$ cat config.mk
export PLATFORM = asap7
export DESIGN_NAME = zyx_capture_fifo
export DESIGN_NICKNAME = d
export VERILOG_FILES = /design/src/rtl/zyx_pkg.sv /design/src/rtl/zyx_change_detect.sv /design/src/rtl/zyx_capture_fifo.sv
export SDC_FILE = /design/constraint.sdc
export NUM_CORES = 1
export LEC_CHECK = 0
export BUFFER_PORTS_ARGS = -buffer_cell BUFx2_ASAP7_75t_R
export CAP_MARGIN = 20
export CORE_MARGIN = 0.75
export CORE_UTILIZATION = 40
export CORNER = TC
export CTS_BUF_LIST = BUFx8_ASAP7_75t_R
export CTS_CLUSTER_DIAMETER = 15
export DETAILED_ROUTE_END_ITERATION = 10
export PLACE_DENSITY = 0.65
export SETUP_SLACK_MARGIN = 40.0
export SYNTH_ARGS = -nofsm -noshare
export SYNTH_HDL_FRONTEND = slang
export SYNTH_SLANG_ARGS = --single-unit
$ cat constraint.sdc
# times in ps, capacitances in fF
create_clock -name i_clk -period 300 [get_ports i_clk]
set_clock_uncertainty 10 [all_clocks]
set_input_delay 30 -clock i_clk [delete_from_list [all_inputs] [get_ports i_clk]]
set_output_delay 30 -clock i_clk [all_outputs]
set_load 5 [all_outputs]
$ cat src/rtl/zyx_pkg.sv
// Shared types and helpers for the z/y/x flag capture path.
package zyx_pkg;

  // One captured flag sample. The packed layout is {z,y,x}, so bit 2 is z.
  typedef struct packed {
    logic z;
    logic y;
    logic x;
  } zyx_t;

  // Value of the "previously seen" sample after reset.
  localparam logic [2:0] ZYX_RESET = 3'b000;

  // Packs the three separate flags into one sample.
  function automatic zyx_t zyx_pack(input logic z, input logic y, input logic x);
    zyx_t r;
    r.z = z;
    r.y = y;
    r.x = x;
    return r;
  endfunction

endpackage

$ cat src/rtl/zyx_change_detect.sv
// Packs the incoming flags and flags any difference from the last sample seen.
module zyx_change_detect
  import zyx_pkg::*;
(
  input  logic i_clk,
  input  logic i_arst,
  input  logic i_srst,
  input  logic i_z,
  input  logic i_y,
  input  logic i_x,
  output zyx_t o_sample,
  output logic o_push
);

  zyx_t r_prev;
  zyx_t w_sample;

  // Current sample and change flag, both combinational.
  always_comb begin
    w_sample = zyx_pack(i_z, i_y, i_x);
    o_sample = w_sample;
    o_push   = (w_sample != r_prev);
  end

  // prev tracks every sample, even ones the FIFO ends up dropping.
  always_ff @(posedge i_clk or posedge i_arst) begin
    if (i_arst) begin
      r_prev <= ZYX_RESET;
    end else if (i_srst) begin
      r_prev <= ZYX_RESET;
    end else begin
      r_prev <= w_sample;
    end
  end

endmodule

$ cat src/rtl/zyx_capture_fifo.sv
// Captures changes of the z/y/x flags into a small FIFO drained by a consumer.
// Handshake: o_data is presented while o_valid=1. An entry is removed on a
// posedge where o_valid && i_ready. o_valid never waits on i_ready, and o_data
// holds steady until the entry is taken. Producers are never stalled. A change
// that arrives while the FIFO is full and nothing pops is dropped and counted.
module zyx_capture_fifo
  import zyx_pkg::*;
#(
  parameter int DEPTH  = 4,
  parameter int DROP_W = 8
) (
  input  logic                         i_clk,
  input  logic                         i_arst,
  input  logic                         i_srst,
  input  logic                         i_z,
  input  logic                         i_y,
  input  logic                         i_x,
  output logic [2:0]                   o_data,
  output logic                         o_valid,
  input  logic                         i_ready,
  output logic [$clog2(DEPTH+1)-1:0]   o_level,
  output logic                         o_overflow,
  output logic [DROP_W-1:0]            o_drops
);

  localparam int AW = $clog2(DEPTH);
  localparam int PW = AW + 1;
  localparam int LW = $clog2(DEPTH + 1);

  zyx_t              w_sample;
  logic              w_push;
  logic              w_pop;
  logic              w_full;
  logic              w_empty;
  logic              w_wr;
  logic              w_drop;
  logic [PW-1:0]     w_level;

  logic [PW-1:0]     r_wptr;
  logic [PW-1:0]     r_rptr;
  logic [2:0]        r_mem [DEPTH];
  logic              r_overflow;
  logic [DROP_W-1:0] r_drops;

  zyx_change_detect u_detect (
    .i_clk    (i_clk),
    .i_arst   (i_arst),
    .i_srst   (i_srst),
    .i_z      (i_z),
    .i_y      (i_y),
    .i_x      (i_x),
    .o_sample (w_sample),
    .o_push   (w_push)
  );

  // Pointer status and accept/drop decisions. A full FIFO still accepts a
  // push when the head leaves in the same cycle.
  always_comb begin
    w_empty = (r_wptr == r_rptr);
    w_full  = (r_wptr[PW-1] != r_rptr[PW-1]) && (r_wptr[AW-1:0] == r_rptr[AW-1:0]);
    w_pop   = !w_empty && i_ready;
    w_wr    = w_push && (!w_full || w_pop);
    w_drop  = w_push && w_full && !w_pop;
    w_level = r_wptr - r_rptr;
  end

  // Outputs read straight from registered state, so no fall-through.
  always_comb begin
    o_data     = r_mem[r_rptr[AW-1:0]];
    o_valid    = !w_empty;
    o_level    = LW'(w_level);
    o_overflow = r_overflow;
    o_drops    = r_drops;
  end

  // Storage carries no reset; its contents only matter while o_valid=1.
  always_ff @(posedge i_clk) begin
    if (w_wr && !i_srst) begin
      r_mem[r_wptr[AW-1:0]] <= w_sample;
    end
  end

  // Pointers, sticky overflow and saturating drop count.
  always_ff @(posedge i_clk or posedge i_arst) begin
    if (i_arst) begin
      r_wptr     <= '0;
      r_rptr     <= '0;
      r_overflow <= 1'b0;
      r_drops    <= '0;
    end else if (i_srst) begin
      r_wptr     <= '0;
      r_rptr     <= '0;
      r_overflow <= 1'b0;
      r_drops    <= '0;
    end else begin
      if (w_wr) begin
        r_wptr <= r_wptr + 1'b1;
      end
      if (w_pop) begin
        r_rptr <= r_rptr + 1'b1;
      end
      if (w_drop) begin
        r_overflow <= 1'b1;
        if (r_drops != '1) begin
          r_drops <= r_drops + 1'b1;
        end
      end
    end
  end

endmodule

$ cat asap7_excerpts/config.mk
# Some lines of asap7/config.mk
# A value set with ?= is a default, which the design's own settings replace.
export DONT_USE_CELLS          = *x1p*_ASAP7* *xp*_ASAP7*
export DONT_USE_CELLS          += SDF* ICG*
export IO_PLACER_H             ?= M4
export IO_PLACER_V             ?= M5
export MIN_ROUTING_LAYER       ?= M2
export MIN_CLK_ROUTING_LAYER   ?= M4
export MAX_ROUTING_LAYER       ?= M7
$ cat asap7_excerpts/tech.lef
# Some lines of asap7/lef/asap7_tech_1x_201209.lef
LAYER M2
  TYPE ROUTING ;
  DIRECTION HORIZONTAL ;
  WIDTH 0.018 ;
  PITCH 0.045 0.036 ;
END M2
LAYER M3
  TYPE ROUTING ;
  DIRECTION VERTICAL ;
  PITCH 0.036 ;
  WIDTH 0.018 ;
END M3
LAYER M4
  TYPE ROUTING ;
  DIRECTION HORIZONTAL ;
  PITCH 0.048 ;
  WIDTH 0.024 ;
END M4
LAYER M5
  TYPE ROUTING ;
  DIRECTION VERTICAL ;
  PITCH 0.048 ;
  WIDTH 0.024 ;
END M5
LAYER M6
  TYPE ROUTING ;
  DIRECTION HORIZONTAL ;
  PITCH 0.064 ;
  WIDTH 0.032 ;
END M6
LAYER M7
  TYPE ROUTING ;
  DIRECTION VERTICAL ;
  PITCH 0.064 ;
  WIDTH 0.032 ;
  TYPE ROUTING ;
  DIRECTION VERTICAL ;
END M7
# Some lines of asap7/lef/asap7sc7p5t_28_R_1x_220121a.lef
SITE asap7sc7p5t
  CLASS CORE ;
  SIZE 0.054 BY 0.270 ;
END asap7sc7p5t
$ cat asap7_excerpts/setRC.tcl
# Some lines of asap7/setRC.tcl
# Resistance in kohm and capacitance in fF, per um of wire. Final timing uses extracted values instead.
set_layer_rc -layer M2 -resistance 4.62311E-02 -capacitance 1.84542E-01
set_layer_rc -layer M3 -resistance 3.63251E-02 -capacitance 1.53955E-01
set_layer_rc -layer M4 -resistance 2.03083E-02 -capacitance 1.89434E-01
set_layer_rc -layer M5 -resistance 1.93005E-02 -capacitance 1.71593E-01
set_layer_rc -layer M6 -resistance 1.18619E-02 -capacitance 1.76146E-01
set_layer_rc -layer M7 -resistance 1.25311E-02 -capacitance 1.47030E-01
set_wire_rc -signal -resistance 3.23151E-02 -capacitance 1.73323E-01
set_wire_rc -clock -resistance 5.13971E-02 -capacitance 1.44549E-01
$ cat asap7_excerpts/cells.lib
/* Excerpt of the cell library that the flow read, with its values unchanged. It holds, for a
   selection of cell families, the type with the most total area after synthesis of run 1. Some
   cells of the worst setup path after layout of run 1 are included. Some of that path's arcs have
   their delay table, in full. Further tables are examples, with their first few index points only.
   All files have the units and conditions of the first. Other cells, attributes and tables are
   omitted. */
/* asap7/lib/NLDM/asap7sc7p5t_AO_RVT_TT_nldm_211120.lib.gz */
library (asap7sc7p5t_AO_RVT_TT_nldm_211120) {
  delay_model : table_lookup;
  capacitive_load_unit (1,ff);
  leakage_power_unit : "1pW";
  time_unit : "1ps";
  voltage_unit : "1V";
  nom_temperature : 25;
  nom_voltage : 0.7;
  operating_conditions (PVT_0P7V_25C) {
    process : 1;
    temperature : 25;
    voltage : 0.7;
  }
  power_lut_template (power_template_7x7_x1) {
    variable_1 : input_transition_time;
    variable_2 : total_output_net_capacitance;
  }
  cell (AO21x1_ASAP7_75t_R) {
    area : 0.08748;
    leakage_power () {
      value : 121.333;
    }
    pin (Y) {
      direction : output;
      function : "(A1 * A2) + (B)";
      internal_power () {
        related_pin : "B";
        when : "(!A1 * !A2)";
        rise_power (power_template_7x7_x1) {
          index_1 ("5, 10, 20");
          index_2 ("0.72, 1.44, 2.88");
          values ( \
            "0.101072, 0.105126, 0.108445", \
            "0.096912, 0.100737, 0.104178", \
            "0.092836, 0.0960597, 0.100402" \
          );
        }
      }
    }
    pin (A1) {
      direction : input;
      capacitance : 0.556025;
      rise_capacitance : 0.556025;
      fall_capacitance : 0.547479;
    }
    pin (A2) {
      direction : input;
      capacitance : 0.57002;
      rise_capacitance : 0.57002;
      fall_capacitance : 0.56961;
    }
    pin (B) {
      direction : input;
      capacitance : 0.570737;
      rise_capacitance : 0.56451;
      fall_capacitance : 0.570737;
    }
  }
}
/* asap7/lib/NLDM/asap7sc7p5t_INVBUF_RVT_TT_nldm_220122.lib.gz */
library (asap7sc7p5t_INVBUF_RVT_TT_nldm_211120) {
  lu_table_template (delay_template_7x7_x1) {
    variable_1 : input_net_transition;
    variable_2 : total_output_net_capacitance;
  }
  cell (BUFx3_ASAP7_75t_R) {
    area : 0.08748;
    pin (Y) {
      direction : output;
      function : "A";
      timing () {
        related_pin : "A";
        timing_sense : positive_unate;
        timing_type : combinational;
        cell_fall (delay_template_7x7_x1) {
          index_1 ("5, 10, 20, 40, 80, 160, 320");
          index_2 ("1.44, 2.88, 5.76, 11.52, 23.04, 46.08, 92.16");
          values ( \
            "16.6395, 18.8667, 22.6254, 29.2754, 41.9648, 67.0208, 116.975", \
            "18.3329, 20.5664, 24.3236, 30.9962, 43.6936, 68.7655, 118.733", \
            "22.0225, 24.2364, 27.9728, 34.4761, 47.1618, 72.2073, 122.171", \
            "28.2286, 30.5576, 34.4179, 41.1153, 53.6814, 78.6843, 128.637", \
            "36.802, 39.3076, 43.3931, 50.3196, 63.009, 88.0221, 137.98", \
            "48.5232, 51.374, 55.7983, 62.9923, 75.8811, 100.929, 150.946", \
            "64.3952, 67.6884, 72.6856, 80.5673, 93.6845, 118.575, 168.232" \
          );
        }
      }
    }
    pin (A) {
      direction : input;
      capacitance : 0.62959;
      rise_capacitance : 0.62959;
      fall_capacitance : 0.629566;
    }
  }
  cell (INVx1_ASAP7_75t_R) {
    area : 0.04374;
    leakage_power () {
      value : 51.1588;
    }
    pin (Y) {
      direction : output;
      function : "!A";
    }
    pin (A) {
      direction : input;
      capacitance : 0.619928;
      rise_capacitance : 0.619928;
      fall_capacitance : 0.619647;
    }
  }
}
/* asap7/lib/NLDM/asap7sc7p5t_SEQ_RVT_TT_nldm_220123.lib */
library (asap7sc7p5t_SEQ_RVT_TT_nldm_220123) {
  lu_table_template (delay_template_7x7) {
    variable_1 : input_net_transition;
    variable_2 : total_output_net_capacitance;
  }
  power_lut_template (passive_power_template_7x1) {
    variable_1 : input_transition_time;
  }
  cell (DFFASRHQNx1_ASAP7_75t_R) {
    area : 0.37908;
    leakage_power () {
      value : 288.555;
    }
    pin (QN) {
      direction : output;
      function : "IQN";
      timing () {
        related_pin : "CLK";
        timing_sense : non_unate;
        timing_type : rising_edge;
        cell_rise (delay_template_7x7) {
          index_1 ("5, 10, 20, 40, 80, 160, 320");
          index_2 ("0.72, 1.44, 2.88, 5.76, 11.52, 23.04, 46.08");
          values ( \
            "51.286, 56.4726, 65.0016, 79.1087, 103.387, 149.391, 240.437", \
            "53.0107, 58.1956, 66.7304, 80.8384, 105.117, 151.12, 242.151", \
            "56.3661, 61.5683, 70.0939, 84.197, 108.496, 154.343, 245.679", \
            "61.9452, 67.1315, 75.668, 89.7751, 114.05, 160.054, 251.087", \
            "69.8395, 75.034, 83.5705, 97.6775, 121.97, 167.944, 259.157", \
            "80.5917, 85.7686, 94.3048, 108.414, 132.658, 178.637, 269.669", \
            "94.6007, 99.7828, 108.309, 122.414, 146.703, 192.672, 283.54" \
          );
        }
      }
    }
    pin (CLK) {
      direction : input;
      capacitance : 0.462899;
      rise_capacitance : 0.462899;
      fall_capacitance : 0.461096;
      internal_power () {
        when : "(!D * !RESETN * !SETN * !QN)";
        rise_power (passive_power_template_7x1) {
          index_1 ("5, 10");
          values ( \
            "0.267014, 0.264108" \
          );
        }
      }
    }
    pin (D) {
      direction : input;
      capacitance : 0.561679;
      rise_capacitance : 0.561679;
      fall_capacitance : 0.558755;
    }
    pin (RESETN) {
      direction : input;
      capacitance : 0.73979;
      rise_capacitance : 0.73979;
      fall_capacitance : 0.737324;
    }
    pin (SETN) {
      direction : input;
      capacitance : 1.07945;
      rise_capacitance : 1.07724;
      fall_capacitance : 1.07945;
    }
    ff (IQN,IQNN) {
      clear : "!SETN";
      clocked_on : "CLK";
      next_state : "!D";
      preset : "!RESETN";
    }
  }
}
/* asap7/lib/NLDM/asap7sc7p5t_SIMPLE_RVT_TT_nldm_211120.lib.gz */
library (asap7sc7p5t_SIMPLE_RVT_TT_nldm_211120) {
  cell (OR4x1_ASAP7_75t_R) {
    area : 0.10206;
    leakage_power () {
      value : 88.8269;
    }
    pin (Y) {
      direction : output;
      function : "(A) + (B) + (C) + (D)";
    }
    pin (A) {
      direction : input;
      capacitance : 0.596175;
      rise_capacitance : 0.596175;
      fall_capacitance : 0.592498;
    }
    pin (B) {
      direction : input;
      capacitance : 0.551855;
      rise_capacitance : 0.541074;
      fall_capacitance : 0.551855;
    }
    pin (C) {
      direction : input;
      capacitance : 0.547777;
      rise_capacitance : 0.537029;
      fall_capacitance : 0.547777;
    }
    pin (D) {
      direction : input;
      capacitance : 0.567232;
      rise_capacitance : 0.554792;
      fall_capacitance : 0.567232;
    }
  }
}
Word level (Yosys, flattened, before mapping). Memories as Yosys holds them, arrays and structs flattened. Index checks and enable logic that the tools add are counted.

Output and inout port bits: 16. RAM bits: 12. Logic and storage cells: 45. Flip-flop bits (word level): 18. Memories: 1. Input port bits: 7.

Add/sub/neg operators: 4. Reduce and logical (&&, ||, !) cells: 16. Muxes and demuxes: 12. Equality and inequality tests: 5.

Memory list: r_mem (depth 4, bits a word 3, read ports 1, clocked after memory_dff 0, write ports 1, RTL line zyx_capture_fifo.sv:41) `logic [2:0] r_mem [DEPTH];`.

Operators by type and width (count): $mux 8 (3); $mux 3 (5); $add 8x1->8 const B (1); $ne 8x8->1 const B (1); $reduce_bool 2->1 (4); $add 3x1->3 const B (2); $logic_and 1x1->1 (6); $logic_not 1->1 (4); $mux 1 (4); $eq 3x3->1 (1); $ne 3x3->1 (1); $sub 3x3->3 (1); $eq 2x2->1 (1); $reduce_and 2->1 (1); $logic_or 1x1->1 (1); $ne 1x1->1 (1).

Depth between registers and ports, before layout. Gate-level depths: netlist of run 1.

Depth after elaboration: 8. Mapped depth: 6. Depth with buffers taken out: 5.

By module. Synthesis of run 1 repeated with hierarchy kept, for this count alone.

Cell total of the unflattened synthesis: 195. Area total of the unflattened synthesis: 25.311 µm².

Modules (own cells, without submodules): zyx_capture_fifo (seq. area each 9.185 µm², cells an instance 179, area each 22.949 µm², instances 1); zyx_change_detect (seq. area each 1.137 µm², cells an instance 16, area each 2.362 µm², instances 1).

Least setup slack after synthesis of run 1. No wires, ideal clock.

Path kind: register to register. Start: reg r_rptr[0]. End: reg r_drops[6], in the netlist o_drops[6]. Setup slack: 2.1 ps. Buffers on the path: 1. Data required time: 265.7 ps. Stages on the path, launching flop included: 7. Arrival time: 263.6 ps. Period minus slack after synthesis: 297.9 ps. Setup time: 24.3 ps. Cells stage by stage: DFFASRHQNx1 > XNOR2x1 > INVx4 > OR4x2 > BUFx6f > OR4x1 > OAI21x1.

Word-level cells in the longest chain between the ends: 7. Elaborated cells on any way between the ends: 10. Classes of those cells: eq/ne: 2; reduce/logical: 8.

Ends and longest elaborated chain: from (decl) (RTL line zyx_capture_fifo.sv:40) `logic [PW-1:0] r_rptr;`; from (signal assigned) (RTL line zyx_capture_fifo.sv:100) `r_rptr <= r_rptr + 1'b1;`; $eq 3x3->1 (RTL line zyx_capture_fifo.sv:59) `w_empty = (r_wptr == r_rptr);`; $logic_not 1->1 (RTL line zyx_capture_fifo.sv:61) `w_pop = !w_empty && i_ready;`; $logic_and 1x1->1 (RTL line zyx_capture_fifo.sv:61); $logic_not 1->1 (RTL line zyx_capture_fifo.sv:63) `w_drop = w_push && w_full && !w_pop;`; $logic_and 1x1->1 (*) (RTL line zyx_capture_fifo.sv:63); $reduce_bool 2->1 (no source line) (*); $reduce_and 2->1 (no source line) (*); to (signal assigned) (RTL line zyx_capture_fifo.sv:105) `r_drops <= r_drops + 1'b1;`; to (decl) (RTL line zyx_capture_fifo.sv:43) `logic [DROP_W-1:0] r_drops;`.

Mark *: on every way between the ends. The rest lies on a longest branch, timed or not. A chain may end at the register's enable or synchronous reset.

Worst setup path in the final report of run 1.
Start: reg r_rptr[1]. End: out o_data[0].

Word-level cells in the longest chain between the ends: 1.

Ends and longest elaborated chain: $mem_v2 4x3; to (decl) (RTL line zyx_capture_fifo.sv:18) `output logic [2:0] o_data,`.

No other way between the ends.

Use of the excerpt's cells after synthesis of run 1.
Instances and area: DFFASRHQNx1 (count 18, area 6.823 µm²); AO21x1 (count 19, area 1.662 µm²); INVx1 (count 30, area 1.312 µm²); OR4x1 (count 11, area 1.123 µm²); BUFx3 (count 3, area 0.262 µm²); types not in the excerpt (27) (count 120, area 15.426 µm²); all cells (count 201, area 26.608 µm²).

Slew, load and delay along the final worst setup path of run 1. Loads are pin plus wire capacitance. Wire resistance can move a delay away from a plain table lookup.

Path kind: register to output. Clock arrival at the launching flip-flop: 46.0 ps.

Arcs: DFFASRHQNx1 (timing arc CLK->QN, edges rise->rise, input wire delay 0.0 ps, input transition 13.6 ps, load capacitance 5.03 fF, cell delay 78.1 ps, output arrival 124.1 ps); BUFx6f (timing arc A->Y, edges rise->rise, input wire delay 0.7 ps, input transition 59.8 ps, load capacitance 8.01 fF, cell delay 31.6 ps, output arrival 156.3 ps); NAND2x1 (timing arc B->Y, edges rise->fall, input wire delay 2.2 ps, input transition 19.5 ps, load capacitance 0.45 fF, cell delay 9.0 ps, output arrival 167.6 ps); OA211x2 (timing arc B->Y, edges fall->fall, input wire delay 0.0 ps, input transition 9.8 ps, load capacitance 1.12 fF, cell delay 35.8 ps, output arrival 203.4 ps); AO21x1 (timing arc B->Y, edges fall->fall, input wire delay 0.2 ps, input transition 14.2 ps, load capacitance 0.86 fF, cell delay 23.7 ps, output arrival 227.3 ps); BUFx3 (timing arc A->Y, edges fall->fall, input wire delay 0.1 ps, input transition 10.8 ps, load capacitance 5.09 fF, cell delay 23.5 ps, output arrival 251.0 ps).

Arrival time: 251.3 ps. Data required time: 260.0 ps. Setup slack: 8.7 ps.

==> results.py, run 1 <==
metrics = {
    "pwr": {
        "power_density_nw_per_um2": 13900,
        "peakVddDrop_mv": 3.34,
        "p_leak_nw": 30.1,
    },
    "synth": {
        "syn_area_per_cell_um2": 0.132,
        "synthFlopType": "DFFASRHQNx1",
        "netlist_area_um2": 26.6,
        "asyncSetResetFlopFracSynth_pct": 60.0,
        "synth_area_leaders": "DFFASRHQNx1 26%, DFFHQNx1 13%, AO21x1 6.2%",
        "ys.warnings.count": 1,
        "netlist_instances": 201,
        "ys_ff_latch": 30,
        "yosys.area.top_type": "DFFASRHQNx1",
        "synth.distinct_cells": 32,
        "synth-seq-area-share_pct": 38.8,
        "synth_top_area_share_pct": 25.6,
    },
    "die": {
        "start_util_pct": 42.0,
        "core_area_um2": 63.4,
        "die_w_um": 9.66,
        "die_h_um": 9.66,
        "row_count": 29,
        "die_area_um2": 93.2,
        "ioPinCount": 23,
    },
    "critical_path": {
        "cp.required_ps": 260,
        "cp.buffers_inverters": 2,
        "worst_path_largest_cell_delay_ps": 78,
        "crit_type": "reg2out",
        "crit_family": "flip-flops",
        "crit_chain": "BUFx6f > NAND2x1 > OA211x2 > AO21x1 > BUFx3",
        "crit_fanout": 7,
        "r2r_start": "r_rptr[0]$_DFFE_PP0P_",
        "cp-start-kind": "flop",
        "startpoint": "r_rptr[1]$_DFFE_PP0P_",
        "cp.arrival_ps": 251,
        "end_kind": "output pin",
        "slowest_stage": "DFFASRHQNx1",
    },
    "timing": {
        "rsz0062_at_grt": "yes",
        "worst_slew_pin_slew_ps": 159,
        "fmax_ghz": 3.43,
        "drv_slew": 0,
        "min_period_ps": 291,
        "hold_viol": 0,
        "period_share_pct": 97.1,
        "slew_headroom_pct": 50.4,
        "setup_viol": 0,
        "hold_slack_ps": 4.12,
        "finalSetupTns_ps": 0,
    },
    "layout": {
        "n_antenna_cell": 0,
        "fillers": 331,
        "area_growth_pct": 32.8,
        "fin_nets": 274,
        "drive_gt1_share_pct": 40.4,
    },
    "clocking": {
        "cts_tree": "done",
        "cts_buffer_depth": 2,
        "hold_buffers": 0,
        "insertion_delay_ps": 46,
        "cts_sinks": 30,
        "numCtsBuffers": 5,
        "cts-root-buf": "BUFx8",
        "htree_num_levels": 2,
        "clk_pin_slew_ps": 14,
    },
    "placed_design": {
        "io_buffer_count": 22,
        "gp_congestion": 0.563,
        "hpwl_um": 373,
    },
    "drt": {
        "antenna_left": 0,
        "finalWirelength_um": 577,
        "routed_via_density": 6.57,
        "wire_per_inst_um": 1.78,
        "drc": 0,
        "dr.pass1.iters": 3,
        "drt_iter0_drc": 60,
        "dr_total_vias": 2135,
    },
    "grt": {
        "grt_use_total_pct": 7.93,
        "grt_pass1_wl_um": 903,
        "grt_max_degree": 19,
        "grt_pass1_vias": 1855,
        "overflow": 0,
    },
    "status": {
        "status": "finished clean",
    },
    "hold_path": {
        "worstHoldPathType": "in2reg",
        "hp-start": "i_y",
    },
    "run": {
        "max_cap_viol_count": 0,
    },
}
[per-stage QoR]
step	cells	setup WS [ps]	power, mW	util, %	area [um2]
2_1_floorplan	218	7.84	0.296	-	27.4
3_3_place_gp	298	14.7	0.329	48.5	30.8
3_5_place_dp	298	10.6	0.330	48.5	30.8
4_1_cts	320	9.49	0.467	53.8	34.1
5_1_grt	325	2.83	0.508	55.7	35.3
6_report	325	8.70	0.492	55.7	35.3
[area by class of cell]
type | count | area (um2) | share of cell area (%)
multi-input cells | 128 | 14.9 | 42.0
flip-flops and latches | 30 | 10.3 | 29.2
repair buffers | 52 | 5.07 | 14.4
well taps | 58 | 1.69 | 4.79
inverters | 31 | 1.46 | 4.13
clock buffers | 6 | 1.05 | 2.97
tie cells | 18 | 0.787 | 2.23
clock inverters | 2 | 0.102 | 0.289
[flip-flops by register name, indices dropped and copies added, names as in the netlist]
| name | flops |
|---|---|
| r_wptr | 3 |
| o_drops | 8 |
| o_overflow | 1 |
| r_rptr | 3 |
| r_mem | 12 |
| u_detect.r_prev | 3 |
[worst reg2reg max path: stages, from the launching register on]
cell         delay, ps
DFFASRHQNx1         64
BUFx3               27
XNOR2x1             24
INVx4               13
OR4x2               54
OR5x1               53
OA211x2             39
[logic make-up (layout without fill, tap and decap cells)]
group / after synthesis / in the layout / share of synthesized area, %
simple gates: 76 / 77 / 28.4
buf+inv: 43 / 91 / 8.99
compound gates: 40 / 40 / 16.8
flops: 30 / 30 / 38.8
xor+xnor: 10 / 10 / 6.08
fa+ha+maj: 1 / 1 / 0.767
other cells: 1 / 18 / 0.164
[final timing paths]
check,slack (ps),cells past startpoint,to
min in group asynchronous,8,2,o_drops[1]$_DFFE_PP0P_
hold reg to reg,56,2,r_mem[0][0]$_DFFE_PP_
max in group asynchronous,241,2,o_drops[4]$_DFFE_PP0P_
setup / recovery,9,5,o_data[0]
hold / removal,4,2,u_detect.r_prev[1]$_DFF_PP0_
setup reg to reg,11,6,o_drops[4]$_DFFE_PP0P_
[cells in the mapped netlist (all sizes together) (2+ instances only)]
library cell and count:
AND5 9, NAND2 5, NOR2 12, AO21 20, OA211 5, OAI21 2
OR3 8, XNOR2 8, OR4 12, AND2 7, NOR3 3, DFFASRHQN 18
OR2 2, AND4 7, AND3 6, OA21 8, OR5 5, BUF 12
DFFHQN 12, XOR2 2, INV 31, OA31 3
[where the power goes]
part           switching, mW  total [mW]  internal (mW)
clock network         0.0424       0.111         0.0690
registers             0.0152       0.151          0.136
logic                  0.113       0.230          0.118
[metal layers]
layer  routed length (um)  track usage, %  vias to the layer above
M1                      -               -                      817
M2                    235            19.4                     1159
M3                    275            15.0                      144
M4                     55            2.13                       15
M5                     11            2.23                        0
M6                      0               0                        0
M7                      0               0                        -
[layout by cell type, fill, tap and decap left out, types with 6 or more instances in the layout]
cell type,synthesis,routed
INVx1,30,28
AND4x1,7,6
AND2x2,7,7
NOR2x1,12,12
TIEHIx1,1,18
BUFx8,0,6
OR3x1,8,8
XNOR2x2,7,7
OA21x2,8,8
DFFASRHQNx1,18,18
BUFx3,3,22
DFFHQNx1,12,12
BUFx2,8,16
OR4x1,11,11
BUFx6f,1,12
AO21x1,19,19
[what timing repair did]
item                       CTS  global route
resized for setup           22            14
setup endpoints to repair   29            32
setup buffers               11             5
gates cloned                 3             0
pin swaps                   14            16
hold endpoints to repair     0             0
Power figures use the tool's default switching activity.
==> run 2: changes to the inputs <==
--- a/config.mk
+++ b/config.mk
@@ -5,6 +5,7 @@
 export SDC_FILE = /design/constraint.sdc
 export NUM_CORES = 1
 export LEC_CHECK = 0
+export ABC_AREA = 1
 export BUFFER_PORTS_ARGS = -buffer_cell BUFx2_ASAP7_75t_R
 export CAP_MARGIN = 20
 export CORE_MARGIN = 0.75
@@ -12,6 +13,7 @@
 export CORNER = TC
 export CTS_BUF_LIST = BUFx8_ASAP7_75t_R
 export CTS_CLUSTER_DIAMETER = 15
+export CTS_CLUSTER_SIZE = 24
 export DETAILED_ROUTE_END_ITERATION = 10
 export PLACE_DENSITY = 0.65
 export SETUP_SLACK_MARGIN = 40.0
==> run 2 against run 1 <==
  * Clock power up 5%
  * Via count down 9.9%
  * Non-clock buffer count down 7
  * Critical endpoint is now o_data[2]
  * Maximum frequency up 4.6%
  * Largest cell class unchanged
  * Critical path depth up 1
  * First-iteration DRC count down 75%
  * Synthesized area up 14%
  * Cell count up 8.0%
  * Cell area up 6.8%
  * Sequential power about the same
  * Global-route usage down 1.2 points
==> results.py, run 2 <==
metrics = {
    "status": {
        "status": "finished clean",
    },
    "clocking": {
        "numCtsBuffers": 5,
        "cts_sinks": 30,
        "insertion_delay_ps": 46,
        "clk_pin_slew_ps": 14,
        "cts-root-buf": "BUFx8",
        "cts_buffer_depth": 2,
        "hold_buffers": 0,
        "htree_num_levels": 2,
        "cts_tree": "done",
    },
    "drt": {
        "drc": 0,
        "dr.pass1.iters": 2,
        "dr_total_vias": 1924,
        "drt_iter0_drc": 15,
        "routed_via_density": 5.48,
        "wire_per_inst_um": 1.44,
        "antenna_left": 0,
        "finalWirelength_um": 504,
    },
    "synth": {
        "synth_area_leaders": "DFFASRHQNx1 23%, DFFHQNx1 12%, NAND2x1 9.2%",
        "synth.distinct_cells": 27,
        "yosysMostFrequentCell": "INVx1",
        "netlist_area_um2": 30.3,
        "ys.warnings.count": 1,
        "syn_area_per_cell_um2": 0.133,
        "synth_top_area_share_pct": 22.5,
        "ys_ff_latch": 30,
        "netlist_instances": 228,
        "synth-seq-area-share_pct": 34.1,
        "asyncSetResetFlopFracSynth_pct": 60.0,
        "synth_top_cells_by_count": "33 x INVx1, 32 x NAND2x1, 25 x NOR2x1, 18 x DFFASRHQNx1",
        "yosys.area.top_type": "DFFASRHQNx1",
        "synthFlopType": "DFFASRHQNx1",
    },
    "timing": {
        "setup_viol": 0,
        "drv_slew": 0,
        "rsz0062_at_grt": "yes",
        "fmax_ghz": 3.59,
        "hold_viol": 0,
        "worst_slew_pin_slew_ps": 158,
        "hold_slack_ps": 7.68,
        "setup_slack_ps": 21.5,
        "finalSetupTns_ps": 0,
        "slew_headroom_pct": 50.7,
        "min_period_ps": 279,
        "period_share_pct": 92.8,
    },
    "die": {
        "die_area_um2": 104,
        "start_util_pct": 41.9,
        "core_area_um2": 72.3,
        "die_h_um": 10.2,
        "ioPinCount": 23,
        "row_count": 31,
        "die_w_um": 10.2,
    },
    "pwr": {
        "p_total_uw": 492,
        "power_density_nw_per_um2": 13000,
        "peakVddDrop_mv": 3.69,
        "p_leak_nw": 30.0,
    },
    "critical_path": {
        "worst_path_largest_cell_delay_ps": 63,
        "crit_chain": "INVx1 > BUFx3 > AO21x1 > AO21x1 > NAND2x1 > BUFx3",
        "reg2reg_to": "o_drops[4]$_DFFE_PP0P_",
        "r2r_start": "r_rptr[0]$_DFFE_PP0P_",
        "ff2ff_setup_slack_ps": 23,
        "crit_type": "reg2out",
        "crit_fanout": 5,
        "slowest_stage": "DFFASRHQNx1",
        "cp-start-kind": "flop",
        "end_kind": "output pin",
        "reg2regPathDepth": 8,
        "cp.required_ps": 260,
        "cp.arrival_ps": 239,
    },
    "layout": {
        "final_cells": 351,
        "mostFrequentLayoutCell": "INVx1",
        "n_antenna_cell": 0,
        "fillers": 386,
        "fin_nets": 296,
        "largest_reg_flops": 12,
        "layout_common_cells": "31 x INVx1, 29 x NAND2x1, 22 x NOR2x1, 22 x BUFx3",
        "area_growth_pct": 24.7,
        "drive_gt1_share_pct": 32.5,
    },
    "run": {
        "max_cap_viol_count": 0,
    },
    "grt": {
        "overflow": 0,
        "grt_pass1_vias": 1859,
        "grt_pass1_wl_um": 852,
        "grt_max_degree": 21,
        "grt_use_total_pct": 6.69,
    },
    "hold_path": {
        "whs_path_depth": 3,
        "min_to": "r_mem[1][1]$_DFFE_PP_",
        "worstHoldPathType": "in2reg",
        "hp-start": "i_y",
    },
    "placed_design": {
        "dp_slack_ps": 11.7,
        "io_buffer_count": 22,
        "dp_cells": 328,
        "gp_congestion": 0.537,
        "hpwl_um": 385,
    },
}
run 2: cell types whose count changed after synthesis, sizes merged, moves of 7 or more:
cell and change:
NAND2 +29, OAI21 +15, NOR3 +9, AND4 -7, NOR2 +16, XOR2 +9
AOI21 +12, AND5 -9, OR4 -12
run 2: area by class of cell:
cell class              instances  area (um2)  share of cell area, %
clock buffers                   6        1.05                   2.78
clock inverters                 2       0.160                  0.425
inverters                      34        1.53                   4.06
multi-input cells             154        18.0                   47.6
flip-flops and latches         30        10.3                   27.3
well taps                      62        1.81                   4.79
tie cells                      18       0.787                   2.09
repair buffers                 45        4.11                   10.9
run 2: worst max path at each step:
stage | start | slack (ps) | to | cells past startpoint
after floorplan | r_rptr[0]$_DFFE_PP0P_ | 8 | o_drops[5]$_DFFE_PP0P_ | 8
after global placement | r_rptr[0]$_DFFE_PP0P_ | 19 | o_drops[6]$_DFFE_PP0P_ | 7
after detailed placement | r_rptr[0]$_DFFE_PP0P_ | 12 | o_drops[4]$_DFFE_PP0P_ | 7
after CTS | r_rptr[0]$_DFFE_PP0P_ | 22 | o_data[2] | 6
after global routing | r_rptr[0]$_DFFE_PP0P_ | 12 | o_data[2] | 6
final | r_rptr[0]$_DFFE_PP0P_ | 21 | o_data[2] | 6
run 2: metrics by stage:
step	instance area (um2)	utilization, %
after floorplan	31.3	-
after global placement	34.5	47.8
after detailed placement	34.5	47.8
after CTS	37.4	51.7
after global routing	37.7	52.2
final	37.7	52.2
run 2: where the power goes:
| part | switching [mW] | leakage (nW) | total [mW] | internal, mW |
|---|---|---|---|---|
| clock | 0.0458 | 1.61 | 0.116 | 0.0705 |
| sequential | 0.0174 | 5.40 | 0.154 | 0.137 |
| combinational | 0.121 | 23.0 | 0.222 | 0.100 |
run 2: cells by family after synthesis:
group                      share of synthesized area, %
AOI/OAI and AO/OA                                  17.1
xor gates and xnor gates                           8.48
adders and majority gates                         0.674
buffers and inverters                              7.71
DFF                                                34.1
other                                             0.145
and+or+nand+nor                                    31.8
run 2: what timing repair did:
| item | CTS | global route |
|---|---|---|
| setup buffers | 12 | 3 |
| gates resized for setup | 17 | 2 |
| pin swaps | 16 | 9 |
| setup endpoints to repair | 29 | 32 |
run 2: layer usage:
layer	routed length (um)	part of all wire [%]	global-route usage, %
M2	214	42	15.6
M6	0	0	0
M4	32	6.3	2.02
M5	12	2.4	1.85
M3	245	49	13.1
M7	0	0	0
run 2: critical path, delay by kind of cell, from the launching register on:
kind	cells	cell delay, ps
compound gates	2	47
buf+inv	3	67
flops	1	63
simple gates	1	13
==> run 3: changes to the inputs <==
--- a/config.mk
+++ b/config.mk
@@ -15,8 +15,11 @@
 export CTS_CLUSTER_DIAMETER = 15
 export CTS_CLUSTER_SIZE = 24
 export DETAILED_ROUTE_END_ITERATION = 10
+export GPL_ROUTABILITY_DRIVEN = 0
 export PLACE_DENSITY = 0.65
 export SETUP_SLACK_MARGIN = 40.0
 export SYNTH_ARGS = -nofsm -noshare
 export SYNTH_HDL_FRONTEND = slang
+export SYNTH_HIERARCHICAL = 1
+export SYNTH_MINIMUM_KEEP_SIZE = 0
 export SYNTH_SLANG_ARGS = --single-unit
--- a/constraint.sdc
+++ b/constraint.sdc
@@ -3,4 +3,4 @@
 set_clock_uncertainty 10 [all_clocks]
 set_input_delay 30 -clock i_clk [delete_from_list [all_inputs] [get_ports i_clk]]
 set_output_delay 30 -clock i_clk [all_outputs]
-set_load 5 [all_outputs]
+set_load 0.5 [all_outputs]
==> run 3 against run 2 <==
  * Sequential cell count stayed put
  * Utilization grew 1.1 points
  * Worst setup slack improved by 3.7 ps
  * Maximum frequency is 1.4% higher
  * Via count rose by 8.6%
  * Global-route usage up 0.070 points
  * Clock power fell by 3%
  * Combinational power is 9.0% lower
  * Synthesized cell count is the same
  * Critical path type unchanged
==> results.py, run 3 <==
metrics = {
    "synth": {
        "synth-seq-area-share_pct": 34.6,
        "synth.distinct_cells": 26,
        "synth_area_leaders": "DFFASRHQNx1 23%, DFFHQNx1 12%, NAND2x1 11%",
        "netlist_instances": 228,
        "netlist_area_um2": 29.8,
        "ys.warnings.count": 33,
        "yosys.area.top_type": "DFFASRHQNx1",
        "ys_ff_latch": 30,
        "synth_top_cells_by_count": "37 x NAND2x1, 36 x INVx1, 21 x OAI21x1, 18 x DFFASRHQNx1, 17 x NOR2x1",
        "synthFlopType": "DFFASRHQNx1",
        "asyncSetResetFlopFracSynth_pct": 60.0,
        "synth_top_area_share_pct": 22.9,
        "syn_area_per_cell_um2": 0.131,
        "yosysMostFrequentCell": "NAND2x1",
    },
    "clocking": {
        "htree_num_levels": 2,
        "clk_pin_slew_ps": 14,
        "cts-root-buf": "BUFx8",
        "insertion_delay_ps": 46,
        "cts_tree": "done",
        "numCtsBuffers": 5,
        "cts_buffer_depth": 2,
        "cts_sinks": 30,
    },
    "pwr": {
        "p_int_uw": 302,
        "seqPwrFrac_pct": 33.2,
        "netSwitchingFraction_pct": 35.8,
        "p_total_uw": 470,
        "peakVddDrop_mv": 3.01,
        "clkPwrFrac_pct": 23.9,
        "p_leak_nw": 30.6,
        "p_switching_uw": 169,
        "power_density_nw_per_um2": 12300,
        "power_frac_comb_pct": 42.9,
    },
    "critical_path": {
        "cp-start-kind": "flop",
        "reg2regPathDepth": 7,
        "cp.required_ps": 260,
        "crit_fanout": 6,
        "cp.arrival_ps": 235,
        "crit_type": "reg2out",
        "end_kind": "output pin",
    },
    "layout": {
        "largest_reg_flops": 12,
        "layout_common_cells": "34 x INVx1, 33 x NAND2x1, 32 x BUFx3",
        "seq_area_um2": 10.3,
        "mostFrequentLayoutCell": "INVx1",
        "area_growth_pct": 28.4,
        "fin_nets": 309,
        "multi_input_area_um2": 17.6,
        "drive_gt1_share_pct": 33.8,
        "n_antenna_cell": 0,
        "fillers": 413,
    },
    "grt": {
        "grt_use_total_pct": 6.76,
        "overflow": 0,
        "grt_pass1_vias": 1896,
        "grt_pass1_wl_um": 864,
        "grt_max_degree": 16,
    },
    "die": {
        "ioPinCount": 23,
        "die_w_um": 10.1,
        "start_util_pct": 41.5,
        "core_area_um2": 71.9,
        "die_area_um2": 103,
        "row_count": 31,
        "die_h_um": 10.1,
    },
    "drt": {
        "dr_total_vias": 2090,
        "drc": 0,
        "routed_via_density": 5.74,
        "finalWirelength_um": 559,
        "wire_per_inst_um": 1.54,
        "dr.pass1.iters": 3,
        "antenna_left": 0,
        "drt_iter0_drc": 29,
    },
    "timing": {
        "worst_slew_pin_slew_ps": 141,
        "period_share_pct": 91.6,
        "drv_slew": 0,
        "fmax_ghz": 3.64,
        "slew_headroom_pct": 56.0,
        "rsz0062_at_grt": "yes",
        "hold_viol": 0,
        "min_period_ps": 275,
        "setup_viol": 0,
        "finalSetupTns_ps": 0,
    },
    "placed_design": {
        "hpwl_um": 391,
        "io_buffer_count": 22,
    },
    "status": {
        "status": "finished clean",
    },
    "run": {
        "max_cap_viol_count": 0,
    },
    "hold_path": {
        "worstHoldPathType": "in2async",
    },
}
run 3: timing repair:
action / in CTS / in global routing
endpoints found under the setup margin: 25 / 25
hold buffers: 2 / 0
endpoints found under the hold margin: 3 / 0
gates cloned: 0 / 2
resized for setup: 11 / 8
setup buffers: 17 / 6
pin swaps: 8 / 18
run 3: area by class of cell:
type	count	area share, %
sequential	30	27.0
clock inverter	2	0.267
tap	62	4.72
tie	18	2.06
clock buffer	6	2.74
timing repair buffer	57	12.6
inverter	38	4.65
multi-input combinational	151	46.0
run 3: kinds of logic (layout without fill, tap and decap cells):
kind of cell | count (synthesis) | after routing | synth area share, %
fa+ha+maj | 1 | 1 | 0.685
buf+inv | 47 | 103 | 8.56
simple gates | 86 | 88 | 30.6
other cells | 2 | 18 | 0.293
xor+xnor | 15 | 15 | 8.26
compound gates | 47 | 47 | 17.0
flops | 30 | 30 | 34.6
run 3: critical path, stage by stage (launching register included):
cell and delay [ps]:
DFFASRHQNx1 62, BUFx3 28, BUFx4f 22, AO21x1 21, AO21x1 24, NAND2x1 13
BUFx2 18
run 3: path summary, 6_finish.rpt:
kind                                                 to  slack (ps)                    from
max reg2reg                       r_wptr[2]$_DFFE_PP0P_          33   r_rptr[0]$_DFFE_PP0P_
min in group i_clk         u_detect/r_prev[0]$_DFF_PP0_           8                     i_x
max in group asynchronous         r_rptr[1]$_DFFE_PP0P_         229                  i_arst
min                        u_detect/r_prev[2]$_DFF_PP0_           8                  i_arst
max                                           o_data[0]          25   r_rptr[0]$_DFFE_PP0P_
min reg2reg                      o_drops[7]$_DFFE_PP0P_          49  o_drops[7]$_DFFE_PP0P_
run 3: power groups by stage:
stage / combinational (mW) / clock, mW / sequential (mW)
detailed placement: 0.173 / 0 / 0.163
floorplan: 0.146 / 0 / 0.156
global route: 0.212 / 0.117 / 0.158
CTS: 0.193 / 0.113 / 0.156
global placement: 0.172 / 0 / 0.163
finish: 0.202 / 0.112 / 0.156
run 3: metrics by stage:
step / util, % / instances / hold WS [ps] / setup slack [ps] / instance area, um2
after floorplan: - / 244 / 5.54 / 14.9 / 30.6
after global placement: 47.3 / 329 / 25.0 / 13.3 / 34.0
final: 53.3 / 364 / 8.09 / 25.2 / 38.3
after detailed placement: 47.3 / 329 / 25.5 / 10.8 / 34.0
after CTS: 51.7 / 356 / 7.43 / 28.5 / 37.1
after global routing: 53.3 / 364 / 8.03 / 16.8 / 38.3
run 3: routing by layer:
layer	global-route usage [%]	vias to the layer above	share of wire [%]	wire [um]
M2	15.6	1175	42	233
M6	0	0	0	0
M4	2.11	14	5.0	28
M7	0	-	0	0
M3	13.3	74	51	285
M1	-	827	-	-
M5	1.86	0	2.0	11
